[config.mk]
export PLATFORM = asap7
export DESIGN_NAME = imem_loader
export DESIGN_NICKNAME = d
export VERILOG_FILES = /design/src/rtl/mips_pkg.sv /design/src/rtl/word_assembler.sv /design/src/rtl/imem_loader.sv
export SDC_FILE = /design/constraint.sdc
export NUM_CORES = 1
export LEC_CHECK = 0
export BUFFER_PORTS_ARGS = -buffer_cell BUFx2_ASAP7_75t_R
export CORE_UTILIZATION = 61
export CORNER = BC
export CTS_CLUSTER_DIAMETER = 20
export CTS_CLUSTER_SIZE = 10
export DETAILED_ROUTE_END_ITERATION = 8
export GPL_ROUTABILITY_DRIVEN = 0
export GPL_TIMING_DRIVEN = 0
export PLACE_DENSITY = 0.85
export REMOVE_ABC_BUFFERS = 1
export SYNTH_ARGS = -nofsm -noshare
export SYNTH_HDL_FRONTEND = slang
export SYNTH_HIERARCHICAL = 1
export SYNTH_MINIMUM_KEEP_SIZE = 0
export SYNTH_SLANG_ARGS = --single-unit
export TNS_END_PERCENT = 30
[constraint.sdc]
# times in ps, capacitances in fF
create_clock -name clk -period 470 [get_ports clk]
set_input_delay 47 -clock clk [delete_from_list [all_inputs] [get_ports clk]]
set_output_delay 47 -clock clk [all_outputs]
set_load 1 [all_outputs]
[src/rtl/mips_pkg.sv]
// Shared MIPS opcode constants and instruction-loader state encoding.
// op_supported() lists the opcodes the single-cycle decoder implements.
package mips_pkg;

  localparam logic [5:0] OP_RTYPE = 6'b000000;
  localparam logic [5:0] OP_LW    = 6'b100011;
  localparam logic [5:0] OP_SW    = 6'b101011;
  localparam logic [5:0] OP_BEQ   = 6'b000100;
  localparam logic [5:0] OP_ADDI  = 6'b001000;
  localparam logic [5:0] OP_J     = 6'b000010;
  localparam logic [5:0] OP_BNE   = 6'b000101;
  localparam logic [5:0] OP_ORI   = 6'b001101;
  localparam logic [5:0] OP_ANDI  = 6'b001100;
  localparam logic [5:0] OP_SLTI  = 6'b001010;

  typedef enum logic [2:0] {
    IDLE,
    COUNT,
    BYTES,
    WRITE,
    DONE,
    ERR
  } load_state_t;

  function automatic logic op_supported(input logic [5:0] op);
    case (op)
      OP_RTYPE, OP_LW, OP_SW, OP_BEQ, OP_ADDI,
      OP_J, OP_BNE, OP_ORI, OP_ANDI, OP_SLTI:
        op_supported = 1'b1;
      default:
        op_supported = 1'b0;
    endcase
  endfunction

endpackage

[src/rtl/word_assembler.sv]
// Packs four big-endian bytes into a 32-bit word.
// word_ready pulses combinationally with the 4th byte.
module word_assembler (
  input  logic        clk,
  input  logic        reset,
  input  logic        clear,
  input  logic        byte_valid,
  input  logic [7:0]  byte_data,
  output logic [31:0] word,
  output logic        word_ready
);

  logic [1:0] cnt;

  always_ff @(posedge clk or negedge reset) begin
    if (!reset) begin
      cnt  <= 2'd0;
      word <= 32'd0;
    end else if (clear) begin
      cnt <= 2'd0;
    end else if (byte_valid) begin
      word <= {word[23:0], byte_data};
      cnt  <= cnt + 2'd1;
    end
  end

  assign word_ready = byte_valid && (cnt == 2'd3);

endmodule

[src/rtl/imem_loader.sv]
// Streams a byte-serial program into imem, holding the core in reset.
// Define IMEM_LOADER_OPCHECK_EN to reject words with unsupported opcodes.
module imem_loader
  import mips_pkg::*;
#(
  parameter int ADDR_W = 6
) (
  input  logic              clk,
  input  logic              reset,
  input  logic              start,
  input  logic              rx_valid,
  input  logic [7:0]        rx_data,
  output logic              rx_ready,
  output logic              imem_we,
  output logic [ADDR_W-1:0] imem_addr,
  output logic [31:0]       imem_wd,
  output logic              cpu_hold,
  output logic              done,
  output logic              error,
  output logic [ADDR_W:0]   words_loaded
);

  localparam logic [8:0] DEPTH = 9'(2 ** ADDR_W);

  load_state_t       state, state_n;
  logic [ADDR_W:0]   n;
  logic [ADDR_W-1:0] addr;
  logic              take, feed, word_ready;
  logic              ld_count, do_write, last, bad_n;

  assign take  = rx_valid && rx_ready;
  assign feed  = take && (state == BYTES);
  assign last  = (words_loaded + 1'b1) == n;
  assign bad_n = (rx_data == 8'd0) || ({1'b0, rx_data} > DEPTH);

  word_assembler u_asm (
    .clk       (clk),
    .reset     (reset),
    .clear     (state == COUNT),
    .byte_valid(feed),
    .byte_data (rx_data),
    .word      (imem_wd),
    .word_ready(word_ready)
  );

  always_ff @(posedge clk or negedge reset) begin
    if (!reset) begin
      state        <= IDLE;
      n            <= '0;
      addr         <= '0;
      words_loaded <= '0;
    end else begin
      state <= state_n;
      if (ld_count) begin
        n            <= (ADDR_W+1)'(rx_data);
        addr         <= '0;
        words_loaded <= '0;
      end
      if (do_write) begin
        words_loaded <= words_loaded + 1'b1;
        // hold at the final address so a full-depth load never wraps
        if (!last)
          addr <= addr + 1'b1;
      end
    end
  end

  always_comb begin
    state_n  = state;
    ld_count = 1'b0;
    do_write = 1'b0;
    case (state)
      IDLE:
        if (start) state_n = COUNT;
      COUNT:
        if (take) begin
          if (bad_n) begin
            state_n = ERR;
          end else begin
            ld_count = 1'b1;
            state_n  = BYTES;
          end
        end
      BYTES:
        if (word_ready) state_n = WRITE;
      WRITE: begin
`ifdef IMEM_LOADER_OPCHECK_EN
        if (!op_supported(imem_wd[31:26])) begin
          state_n = ERR;
        end else begin
          do_write = 1'b1;
          state_n  = last ? DONE : BYTES;
        end
`else
        do_write = 1'b1;
        state_n  = last ? DONE : BYTES;
`endif
      end
      DONE, ERR:
        if (start) state_n = COUNT;
      default:
        state_n = IDLE;
    endcase
  end

  assign rx_ready  = (state == COUNT) || (state == BYTES);
  assign imem_we   = do_write;
  assign imem_addr = addr;
  assign done      = (state == DONE) && !start;
  assign error     = (state == ERR) && !start;
  assign cpu_hold  = !done;

endmodule
==> results of run 1 <==
## worst max path at each step
stage / startpoint / end / slack (ps) / cells after the start
detailed placement: state[1] / state[2] / 176 / 10
CTS: state[1] / state[2] / 170 / 10
finish: state[1] / state[2] / 169 / 10
floorplan: state[1] / state[2] / 194 / 10
global route: state[1] / state[2] / 160 / 10
global placement: state[1] / state[2] / 177 / 10
## power groups by stage
stage	sequential, mW	clock, mW	combinational (mW)
detailed placement	0.333	0	0.453
floorplan	0.326	0	0.349
finish	0.328	0.140	0.453
global route	0.331	0.146	0.475
global placement	0.331	0	0.447
CTS	0.327	0.141	0.455
## area by class of cell
type / instances / area, µm² / share of cell area
tie cells: 57 / 2.49 / 0.0475
flip-flops and latches: 57 / 21.6 / 0.411
well taps: 62 / 1.81 / 0.0344
clock inverters: 1 / 0.0729 / 0.00139
multi-input cells: 175 / 17.9 / 0.341
repair buffers: 61 / 4.45 / 0.0847
clock buffers: 15 / 1.56 / 0.0297
inverters: 59 / 2.64 / 0.0502
## cells by family after synthesis
kind of cell | after synthesis | synth area share
AO/OA/AOI/OAI | 94 | 0.214
XOR/XNOR | 13 | 0.0473
buffers and inverters | 79 | 0.108
flip-flops | 57 | 0.487
other | 2 | 0.00197
AND/OR/NAND/NOR | 68 | 0.142
## sequential cells by signal (all words and copies together), names as in the netlist
signal,flops
imem_addr,6
n,7
state,3
u_asm/cnt,2
u_asm/word,32
words_loaded,7
## per-stage QoR
| stage | setup WS, ps | instances | power [mW] | hold WS, ps |
|---|---|---|---|---|
| after CTS | 170 | 487 | 0.923 | 15.5 |
| after detailed placement | 176 | 471 | 0.785 | 51.1 |
| final | 169 | 487 | 0.921 | 16.7 |
| after global routing | 160 | 487 | 0.952 | 13.5 |
| after floorplan | 194 | 348 | 0.676 | 30.1 |
| after global placement | 177 | 471 | 0.778 | 50.4 |
## layer usage
metal / share of wire / track usage
M2: 0.38 / 0.200
M3: 0.50 / 0.175
M4: 0.082 / 0.0283
M5: 0.042 / 0.0375
M6: 0 / 0
M7: 0 / 0
## worst register-to-register path, stage by stage (launching register included)
cell and delay, ps:
DFFASRHQNx1 62, INVx1 22, AND3x1 23, AND2x2 53, AND3x2 36, NOR2x1 8
AO22x1 20, AO32x1 32, INVx1 10, OA21x2 19, AOI22x1 9
## cells in the final DEF, fill, tap and decap left out, drive strengths merged
cell / instances
XOR2: 3
DFFASRHQN: 57
AO31: 1
OR3: 9
XNOR2: 10
NOR3: 1
AO221: 1
AND4: 3
OR2: 5
AO21: 49
AO22: 1
AND2: 8
AND3: 18
OA211: 1
AOI21: 3
NAND2: 5
NOR2: 13
AOI22: 2
NAND3: 1
OAI21: 4
OR5: 1
INV: 60
TIEHI: 57
BUF: 76
OR4: 4
OA21: 27
AO32: 5
==> results.md, run 1 <==
* Worst R2R End: state[2]
* Setup Skew at 3.85 ps
* R2R depth at 10
* M4 wire length at around 63 µm
* Tcrit/Tclk final at 0.640
* # IOs at 62
* Port-buffer cells at between 60 and 70
* Comb pwr share at 0.492
* Crit path kind: reg -> reg
* Nets@finish at 432
* Worst-Skew Late Latency at between 40 and 50 ps
* CTS resizes at 0
* Hold Crit Endpoint: n[1]
* RSZ-0062 raised after global routing: no
* Post-Syn Area per Cell at 0.142 µm²
* First-pass GRT wire length at roughly 1300 µm
* Sw frac at 0.359
* Routed via count at 3088
* Reg-to-reg critical path startpoint: state[1]
* Wire length per cell at between 1.5 and 2 µm
* Fmax at about 3300 MHz
* Core ar. at 71.0 µm²
* H-Tree Depth at 3
* Crit path top cell by count: INVx1
* CTS Buf Count at 9
* P_sw at about 0.33 mW
* M3 wire len at 382 µm
* Reg clk slew, reported paths at ~21 ps
* Filler cell count at approximately 380
* P_leak at between 20 and 25 nW
* Routed WL at 769 µm
* #FFs+latches synth at between 50 and 60
* Setup TNS at 0 ps
* Worst VDD drop at between 3 and 4 mV
* Root Driver: BUFx2
* Remaining DRCs at 0
* Cell area power density at 17500 mW/mm²
* Antenna diode count at 0
* Via/cell ratio at about 6.3
* Reg2Reg Setup Slack at ~170 ps
* Synth top cells by count: DFFASRHQNx1, INVx1, AO21x1, OA21x2, AND3x1
* Placement Cell Area at about 50 µm²
* Setup bufs post-CTS at 0
* First-pass DRT Iterations at 3
* Routed Antenna Nets at 0
* Crit path time final at 301 ps
* Initial DRC count at 99
* Yosys top cell by area: DFFASRHQNx1
* Die ar. at 111 µm²
* Row cnt at 31
* Top Family by Delay on Critical Path: simple AND/OR/NAND/NOR gates
* Delay of the slowest cell on the worst path at between 60 and 70 ps
* Status: complete, no violations
* YS warnings at 33
* Worst Hold Path Cells at 2
* Post-synth ARST share at 1.00
* Synthesized cell area at around 44 µm²
* Top_reg_cell synth: DFFASRHQNx1
* Area share of the largest cell type after synthesis at 0.487
* Hold buffer count at cts at 0
* Slew of the pin with the lowest slew margin at ~190 ps
* Post-route design area at ~53 µm²
* Starting Density at 0.625
* Hold_sp: rx_data[1]
* Buffers & Inverters on Critical Path at 2
* Layout Utilization at 0.740
* Max FO, Critical Path at 36
* Clock buffer depth at 2
* CP Capture Type: flop
* Post-synth cell types at 37
* Pin count of the biggest net entering global routing at 58
* Int Pwr at ~0.6 mW
* CP max-delay cell: DFFASRHQNx1
* Syn Inst Count at approximately 310
* Max Slew Vio Count at 0
* P&R area growth vs syn at 18.4%
* Ranking of synthesized cells by area: DFFASRHQNx1, AO21x1, OA21x2, INVx1, AND3x1
* GRT Total Usage at 0.0893
* Register area share after synthesis at 0.487
* CTS tree: built
* HPWL after DPL at ~530 µm
* Worst Path Required at 507 ps
* Worst endpoint data arrival time at between 300 and 400 ps
* Layout cell share with drive strength beyond 1 at 0.341
* Hold Fails Final Rpt at 0
* Flop pwr share at 0.356
* Worst Hold Class: in -> reg
* Final-report setup violation count at 0
* Die height at ~11 µm
* M2 WL at about 290 µm
* Die X at 10.5 µm
* CP startpoint kind: flop
* Overflow after GRT at 0
* Number of global-route vias before repair at about 2.9k
* Slew headroom at 0.407
* Clock Power Share at 0.152
* Crit path cell chain: INVx1 -> AND3x1 -> AND2x2 -> AND3x2 -> NOR2x1 -> AO22x1 -> AO32x1 -> INVx1 -> OA21x2 -> AOI22x1
* Maxcap violations at 0
* Sink Count at 57
(Power assumes the default switching activity.)
==> run 2: changes to the inputs <==
Settings changed: ABC_AREA from default to 1, CORE_UTILIZATION 61 to 52, PLACE_DENSITY 0.85 to 0.76.
Clock period 470 ps to 270 ps, I/O delays scaled along.
==> run 2 against run 1 <==
- the flow now finishes with violations (setup timing)
- largest cell class is now multi-input gates
- global-route usage decreased by 1.3 points
- non-clock buffer count increased by 21
- largest power group unchanged
- routed wire length increased by 15%
- first-iteration DRC count decreased by 1.0%
- cell area increased by 20%
- combinational power increased by 140%
- register-to-register slack got worse by 150 ps
==> results.md, run 2 <==
* P_sw at 0.876 mW (+160%)
* Post-Syn Area per Cell at 0.137 µm² (-3.6%)
* Setup TNS at -2.35 ps (-2.35 ps)
* Clock Power Share at 0.116 (-0.036)
* First-pass GRT wire length at 1470 µm (+14%)
* Largest family of logic cells by synthesized area: simple AND/OR/NAND/NOR gates
* Buffers & Inverters on Critical Path at 5 (+3)
* Core ar. at 96.6 µm² (+36%)
* Crit path cell chain: INVx2 -> AND3x4 -> AND2x4 -> INVx4 -> NOR3x2 -> OA22x2 -> AND2x4 -> INVx4 -> AND3x1 -> INVx1 -> BUFx3
* RSZ-0062 raised after global routing: yes
* Levels on crit path at 11 (+1)
* Max FO, Critical Path at 4 (-89%)
* Max FFs per register at 32 (unchanged)
* Final Instance Count excl. Fillers at 594 (+22%)
* P&R area growth vs syn at 21.3%
* CP startpoint kind: flop
* Most flop-heavy register: u_asm/word
* Area share of the largest cell type after synthesis at 0.415 (-0.0721)
* Violated checks: setup timing
* Register Area at 21.6 µm² (unchanged)
* Synthesized cell area at 52.1 µm² (+17%)
* Worst Path Required at 243 ps (-264 ps)
* Worst endpoint data arrival time at 245 ps (-92 ps)
* Die ar. at 144 µm² (+30%)
* HPWL after DPL at 631 µm (+18%)
* Setup crit start: state[1]
* Initial DRC count at 98 (-1.0%)
* Maxcap violations at 0 (unchanged)
* GRT Total Usage at 0.0767 (-0.0126)
* Worst VDD drop at 7.77 mV (+150%)
* Int Pwr at 1.04 mW (+76%)
* Routed via count at 3392 (+9.8%)
* Pin count of the biggest net entering global routing at 58 (unchanged)
* Worst Hold Class: in -> reg
* Ranking of synthesized cells by area: DFFASRHQNx1, NAND2x1, NAND2x2, INVx1, OAI21x1
* Slew of the pin with the lowest slew margin at 197 ps (+7.57 ps)
* Inst Count DP at 557 (+18%)
* Reg2Reg Setup Slack at 23 ps (-146 ps)
* Setup crit end: cpu_hold
* Post-synth cell types at 31 (-16%)
* #FFs+latches synth at 57 (unchanged)
* Top Family by Delay on Critical Path: simple AND/OR/NAND/NOR gates
* Syn Inst Count at 381 (+22%)
* Post-synthesis compound-gate area fraction at 0.109 (-0.106)
* Die height at 12.0 µm (+14%)
* CP max-delay cell: DFFASRHQNx1
* Crit path kind: reg -> out
* Flop pwr share at 0.312 (-0.044)
* Most frequent cells in the layout: NAND2x1, BUFx2, INVx1, DFFASRHQNx1, TIEHIx1
* Overflow after GRT at 0 (unchanged)
* Wire length per cell at 1.49 µm (-5.6%)
* Comb pwr share at 0.572 (+0.080)
* Worst R2R End: u_asm/word[14]
* Largest regs: u_asm/word: 32 flops, n: 7 flops, words_loaded: 7 flops
* Remaining DRCs at 0 (unchanged)
* Reg-to-reg critical path startpoint: state[0]
* Nets@finish at 529 (+22%)
* Top-count cell post-synth: NAND2x1
* Yosys top cell by area: DFFASRHQNx1
* Setup Skew at 4.54 ps (+0.689 ps)
* Sw frac at 0.457 (+0.0978)
* Most common cell after layout, fill and taps aside: NAND2x1
* Tcrit/Tclk final at 1.01
* Layout cell share with drive strength beyond 1 at 0.287 (-0.0538)
* Hold Fails Final Rpt at 0 (unchanged)
* Register area share after synthesis at 0.415 (-0.0721)
* R2R depth at 6 (-4)
* Antenna diode count at 0 (unchanged)
* Clock buffer depth at 2 (unchanged)
* Xor/xnor share of the synthesized area at 0.0381 (-0.00924)
* Via/cell ratio at 5.71 (-9.9%)
* Port-buffer cells at 61 (unchanged)
* Final hold slack at 4.53 ps (-12.2 ps)
* Worst-Skew Late Latency at 46 ps (about the same)
* Simple-gate share of the synthesized area at 0.345 (+0.203)
* Pwr Total at 1.92 mW (+110%)
* Delay of the slowest cell on the worst path at 50 ps (-11 ps)
* Routed Antenna Nets at 0 (unchanged)
* # IOs at 62 (unchanged)
* Fmax at about 3700 MHz
* First-pass DRT Iterations at 4 (+1)
* Adder-cell share of the synthesized area at 0 (unchanged)
* CTS Buf Count at 9 (unchanged)
* Fin worst setup slack at -2.35 ps (-172 ps)
* Top_reg_cell synth: DFFASRHQNx1
* Slew headroom at 0.383 (-0.0237)
* H-Tree Depth at 3 (unchanged)
* CP Capture Type: primary output
* Reg clk slew, reported paths at 27 ps (+7 ps)
* Max Slew Vio Count at 0 (unchanged)
* Synth top cells by count: NAND2x1, INVx1, DFFASRHQNx1, NAND2x2, NOR2x1
* Cell area power density at 30300 mW/mm² (+73%)
* CTS tree: built
* Starting Density at 0.539 (-0.0860)
* Sink Count at 57 (unchanged)
* Crit path time final at ~270 ps
* Post-synth ARST share at 1.00 (unchanged)
* Status: finished with violations
* Final-report setup violation count at 1 (+1)
* Root Driver: BUFx2
* Die X at 12.0 µm (+14%)
* Filler cell count at 519 (+36%)
* Routed WL at 885 µm (+15%)
* Row cnt at 36 (+16%)
* Area of the multi-input gates at 26.0 µm² (+45%)
* Number of global-route vias before repair at 3346 (+14%)
* P_leak at 31.7 nW (+31%)
* YS warnings at 33 (unchanged)
==> run 2: cell count changes in the layout (fill, tap and decap cells not counted), sizes merged, moves of 8 or more <==
cell / previous run / this run
NAND2: 5 / 126
NOR2: 13 / 30
OR3: 9 / 1
INV: 60 / 74
BUF: 76 / 92
AO21: 49 / 10
OA21: 27 / 2
OAI21: 4 / 23
==> run 2: repair_timing <==
action	CTS	global route
gates resized for setup	9	3
hold buffers	8	0
setup buffers	10	3
hold endpoints to repair	13	0
pin swaps	3	1
setup endpoints to repair	3	3
==> run 2: cells by family after synthesis <==
group / after synthesis
AND/OR/NAND/NOR: 179
other: 2
AO/OA/AOI/OAI: 50
buffers and inverters: 81
flip-flops: 57
XOR/XNOR: 12
==> run 2: per-stage QoR <==
step	utilization	setup slack, ps	area, µm²
detailed placement	0.615	9.16	59.4
finish	0.654	-2.35	63.2
global placement	0.615	10.3	59.4
global route	0.654	-13.6	63.2
CTS	0.651	0.691	62.9
floorplan	-	33.5	52.8
==> run 2: routing by layer <==
metal,wire [µm],GRT usage,up-vias,share of wire
M7,0,0,-,0
M2,301,0.159,1816,0.34
M6,0,0,0,0
M4,62,0.0201,55,0.070
M1,-,-,1348,-
M3,483,0.165,173,0.55
M5,37,0.0292,0,0.042
==> run 2: power groups by stage <==
stage                     Clock, mW  Combinational, mW  Sequential, mW
after detailed placement          0               1.02           0.612
after global placement            0               1.01           0.609
final                         0.222               1.10           0.597
after CTS                     0.224               1.09           0.598
after floorplan                   0              0.821           0.599
after global routing          0.235               1.15           0.606
==> run 2: cell type report <==
cell class              count  area share
clock buffers              10      0.0132
inverters                  69      0.0505
flip-flops and latches     57       0.342
multi-input cells         241       0.411
tie cells                  57      0.0395
repair buffers             82      0.0981
clock inverters             6      0.0125
well taps                  72      0.0332
==> run 2: how the worst min path moves through the flow <==
stage                     slack [ps]  cells past startpoint             to          from
after CTS                          3                      4  u_asm/word[1]    rx_data[1]
after floorplan                   10                      0   imem_addr[0]         reset
after global placement            38                      1   imem_addr[3]  imem_addr[3]
after detailed placement          38                      1   imem_addr[3]  imem_addr[3]
after global routing               3                      4  u_asm/word[1]    rx_data[1]
final                              5                      4  u_asm/word[7]    rx_data[7]
==> run 2: worst reg2reg max path, stage delays in order (launching register included) <==
cell	delay, ps
DFFASRHQNx1	52
INVx1	20
AND3x2	41
INVx3	12
NAND2x2	50
NAND2x1	44
NAND2x2	14
==> run 3: changes to the inputs <==
Clock period 270 ps to 250 ps, I/O delays scaled along.
==> run 3 against run 2 <==
- the run still ends with setup timing unresolved
- combinational power grew 9%
- routed wire length up 2.3%
- utilization increased by 0.39 points
- cell area is 0.60% higher
- sequential share of layout area down 0.20 points
==> results.md, run 3 (synthesis results as in run 2) <==
* Status: finished with violations
* Violated checks: setup timing
* Sink Count at 57 (unchanged)
* Cell area power density at 32800 mW/mm² (+8.1%)
* HPWL after DPL at 631 µm (unchanged)
* Top Family by Delay on Critical Path: simple AND/OR/NAND/NOR gates
* P&R area growth vs syn at 22.0%
* P_leak at 32.1 nW (+1.4%)
* Pin count of the biggest net entering global routing at 58 (unchanged)
* Maxcap violations at 0 (unchanged)
* First-pass DRT Iterations at 4 (unchanged)
* Crit path time final at approximately 270 ps
* Tcrit/Tclk final at 1.07
* Remaining DRCs at 0 (unchanged)
* Worst VDD drop at 7.97 mV (+2.6%)
* Nets@finish at 531 (+0.38%)
* Slew headroom at 0.362 (-0.0213)
* Fmax at between 3000 and 4000 MHz
* P_sw at 0.955 mW (+9.0%)
* Clock buffer depth at 2 (unchanged)
* M4 wire length at 61 µm (-1.6%)
* Largest regs: u_asm/word: 32 flops, n: 7 flops, words_loaded: 7 flops
* CP Capture Type: primary output
* Reg clk slew, reported paths at 28 ps (about the same)
* Routed Antenna Nets at 0 (unchanged)
* Max FFs per register at 32 (unchanged)
* Comb pwr share at 0.574 (+0.002)
* Wire length per cell at 1.52 µm (+1.9%)
* Setup Skew at 4.66 ps (+0.126 ps)
* Root Driver: BUFx2
* # IOs at 62 (unchanged)
* Routed via count at 3447 (+1.6%)
* Via/cell ratio at 5.78 (+1.3%)
* Slew of the pin with the lowest slew margin at 204 ps (+6.83 ps)
* Final-report setup violation count at 3 (+2)
* Worst Path Required at 225 ps (-18 ps)
* Most frequent cells in the layout: NAND2x1, BUFx2, INVx1, DFFASRHQNx1, TIEHIx1
* Number of global-route vias before repair at 3370 (+0.72%)
* Port-buffer cells at 61 (unchanged)
* First-pass GRT wire length at 1470 µm (+0.14%)
* RSZ-0062 raised after global routing: yes
* Flop pwr share at 0.310 (-0.002)
* GRT Total Usage at 0.0767 (unchanged)
* Initial DRC count at 91 (-7.1%)
* Layout cell share with drive strength beyond 1 at 0.292 (+0.00463)
* CTS tree: built
* Die height at 12.0 µm (unchanged)
* Crit path cell chain: INVx2 -> AND3x4 -> AND2x4 -> INVx4 -> NOR3x2 -> OA22x2 -> AND2x4 -> INVx4 -> AND3x4 -> INVx2 -> BUFx3
* Antenna diode count at 0 (unchanged)
* Layout Utilization at 0.658 (+0.00393)
* Buffers & Inverters on Critical Path at 5 (unchanged)
* Delay of the slowest cell on the worst path at 50 ps (about the same)
* Row cnt at 36 (unchanged)
* CTS Buf Count at 9 (unchanged)
* Worst Hold Class: in -> reg
* Max FO, Critical Path at 4 (unchanged)
* Worst endpoint data arrival time at 241 ps (-4 ps)
* CP max-delay cell: DFFASRHQNx1
* M3 wire len at 492 µm (+1.9%)
* Die ar. at 144 µm² (unchanged)
* Core ar. at 96.6 µm² (unchanged)
* CP startpoint kind: flop
* Setup TNS at -39.5 ps (-37.2 ps)
* Clock Power Share at 0.116 (about the same)
* Crit path kind: reg -> out
* M2 WL at 315 µm (+4.7%)
* Overflow after GRT at 0 (unchanged)
* Hold Fails Final Rpt at 0 (unchanged)
* Die X at 12.0 µm (unchanged)
* H-Tree Depth at 3 (unchanged)
* Worst-Skew Late Latency at 47 ps (about the same)
* Starting Density at 0.539 (unchanged)
* Fin worst setup slack at -16.4 ps (-14.0 ps)
* Most common cell after layout, fill and taps aside: NAND2x1
* Most flop-heavy register: u_asm/word
* Sw frac at 0.458 (+0.000872)
* Max Slew Vio Count at 0 (unchanged)
* Routed WL at 905 µm (+2.3%)
* Int Pwr at 1.13 mW (+8.6%)
## run 3: routing by layer
metal  vias to the layer above  track usage  share of wire
M6                           0            0              0
M5                           0       0.0292          0.039
M1                        1353            -              -
M3                         175        0.166           0.54
M7                           -            0              0
M4                          51       0.0201          0.067
M2                        1868        0.159           0.35
## run 3: metrics by stage
step	worst slack, ps	std cells	instance area (µm²)	power (mW)	hold slack, ps
detailed placement	-8.84	557	59.4	1.77	38.4
CTS	-16.5	591	62.9	2.06	0.901
finish	-16.4	596	63.6	2.08	1.89
floorplan	15.5	424	52.8	1.53	8.10
global placement	-7.68	557	59.4	1.75	38.0
global route	-24.9	596	63.6	2.16	-0.0102
## run 3: area by class of cell
type                            instances  area [µm²]
Fill cell                             516        33.0
Multi-Input combinational cell        242        26.2
Sequential cell                        57        21.6
Timing Repair Buffer                   83        6.36
Inverter                               69        3.21
Tie cell                               57        2.49
Tap cell                               72        2.10
Clock buffer                           10       0.831
Clock inverter                          6       0.787
## run 3: worst paths after layout
path                            cells past startpoint         endpoint  slack, ps            start
min in group asynchronous                           1   u_asm/word[23]          5            reset
worst min register to register                      1     imem_addr[3]         39     imem_addr[3]
worst min-delay path                                4    u_asm/word[7]          2       rx_data[7]
worst max-delay path                               11         cpu_hold        -16         state[1]
max in group asynchronous                           1  words_loaded[4]        196            reset
worst max register to register                      8     imem_addr[5]          4  words_loaded[0]
## run 3: worst reg2reg max path: cells and delay by family (launching register included)
| kind | cells | stage delay [ps] |
|---|---|---|
| and+or+nand+nor | 3 | 63 |
| DFF | 1 | 70 |
| AOI/OAI and AO/OA | 3 | 42 |
| xor gates and xnor gates | 2 | 58 |
## run 3: power groups by stage
| stage | logic, mW | clock network (mW) | registers [mW] |
|---|---|---|---|
| 3_5_place_dp | 1.10 | 0 | 0.661 |
| 6_report | 1.20 | 0.242 | 0.645 |
| 4_1_cts | 1.18 | 0.242 | 0.646 |
| 3_3_place_gp | 1.09 | 0 | 0.658 |
| 5_1_grt | 1.25 | 0.254 | 0.654 |
| 2_1_floorplan | 0.886 | 0 | 0.646 |
## run 3: what timing repair did
action	4_1_cts	5_1_grt
gates resized for setup	12	4
setup endpoints to repair	34	19
endpoints found under the hold margin	13	0
setup buffers	10	4
gates cloned	0	1
pin swaps	3	3
hold buffers	8	0
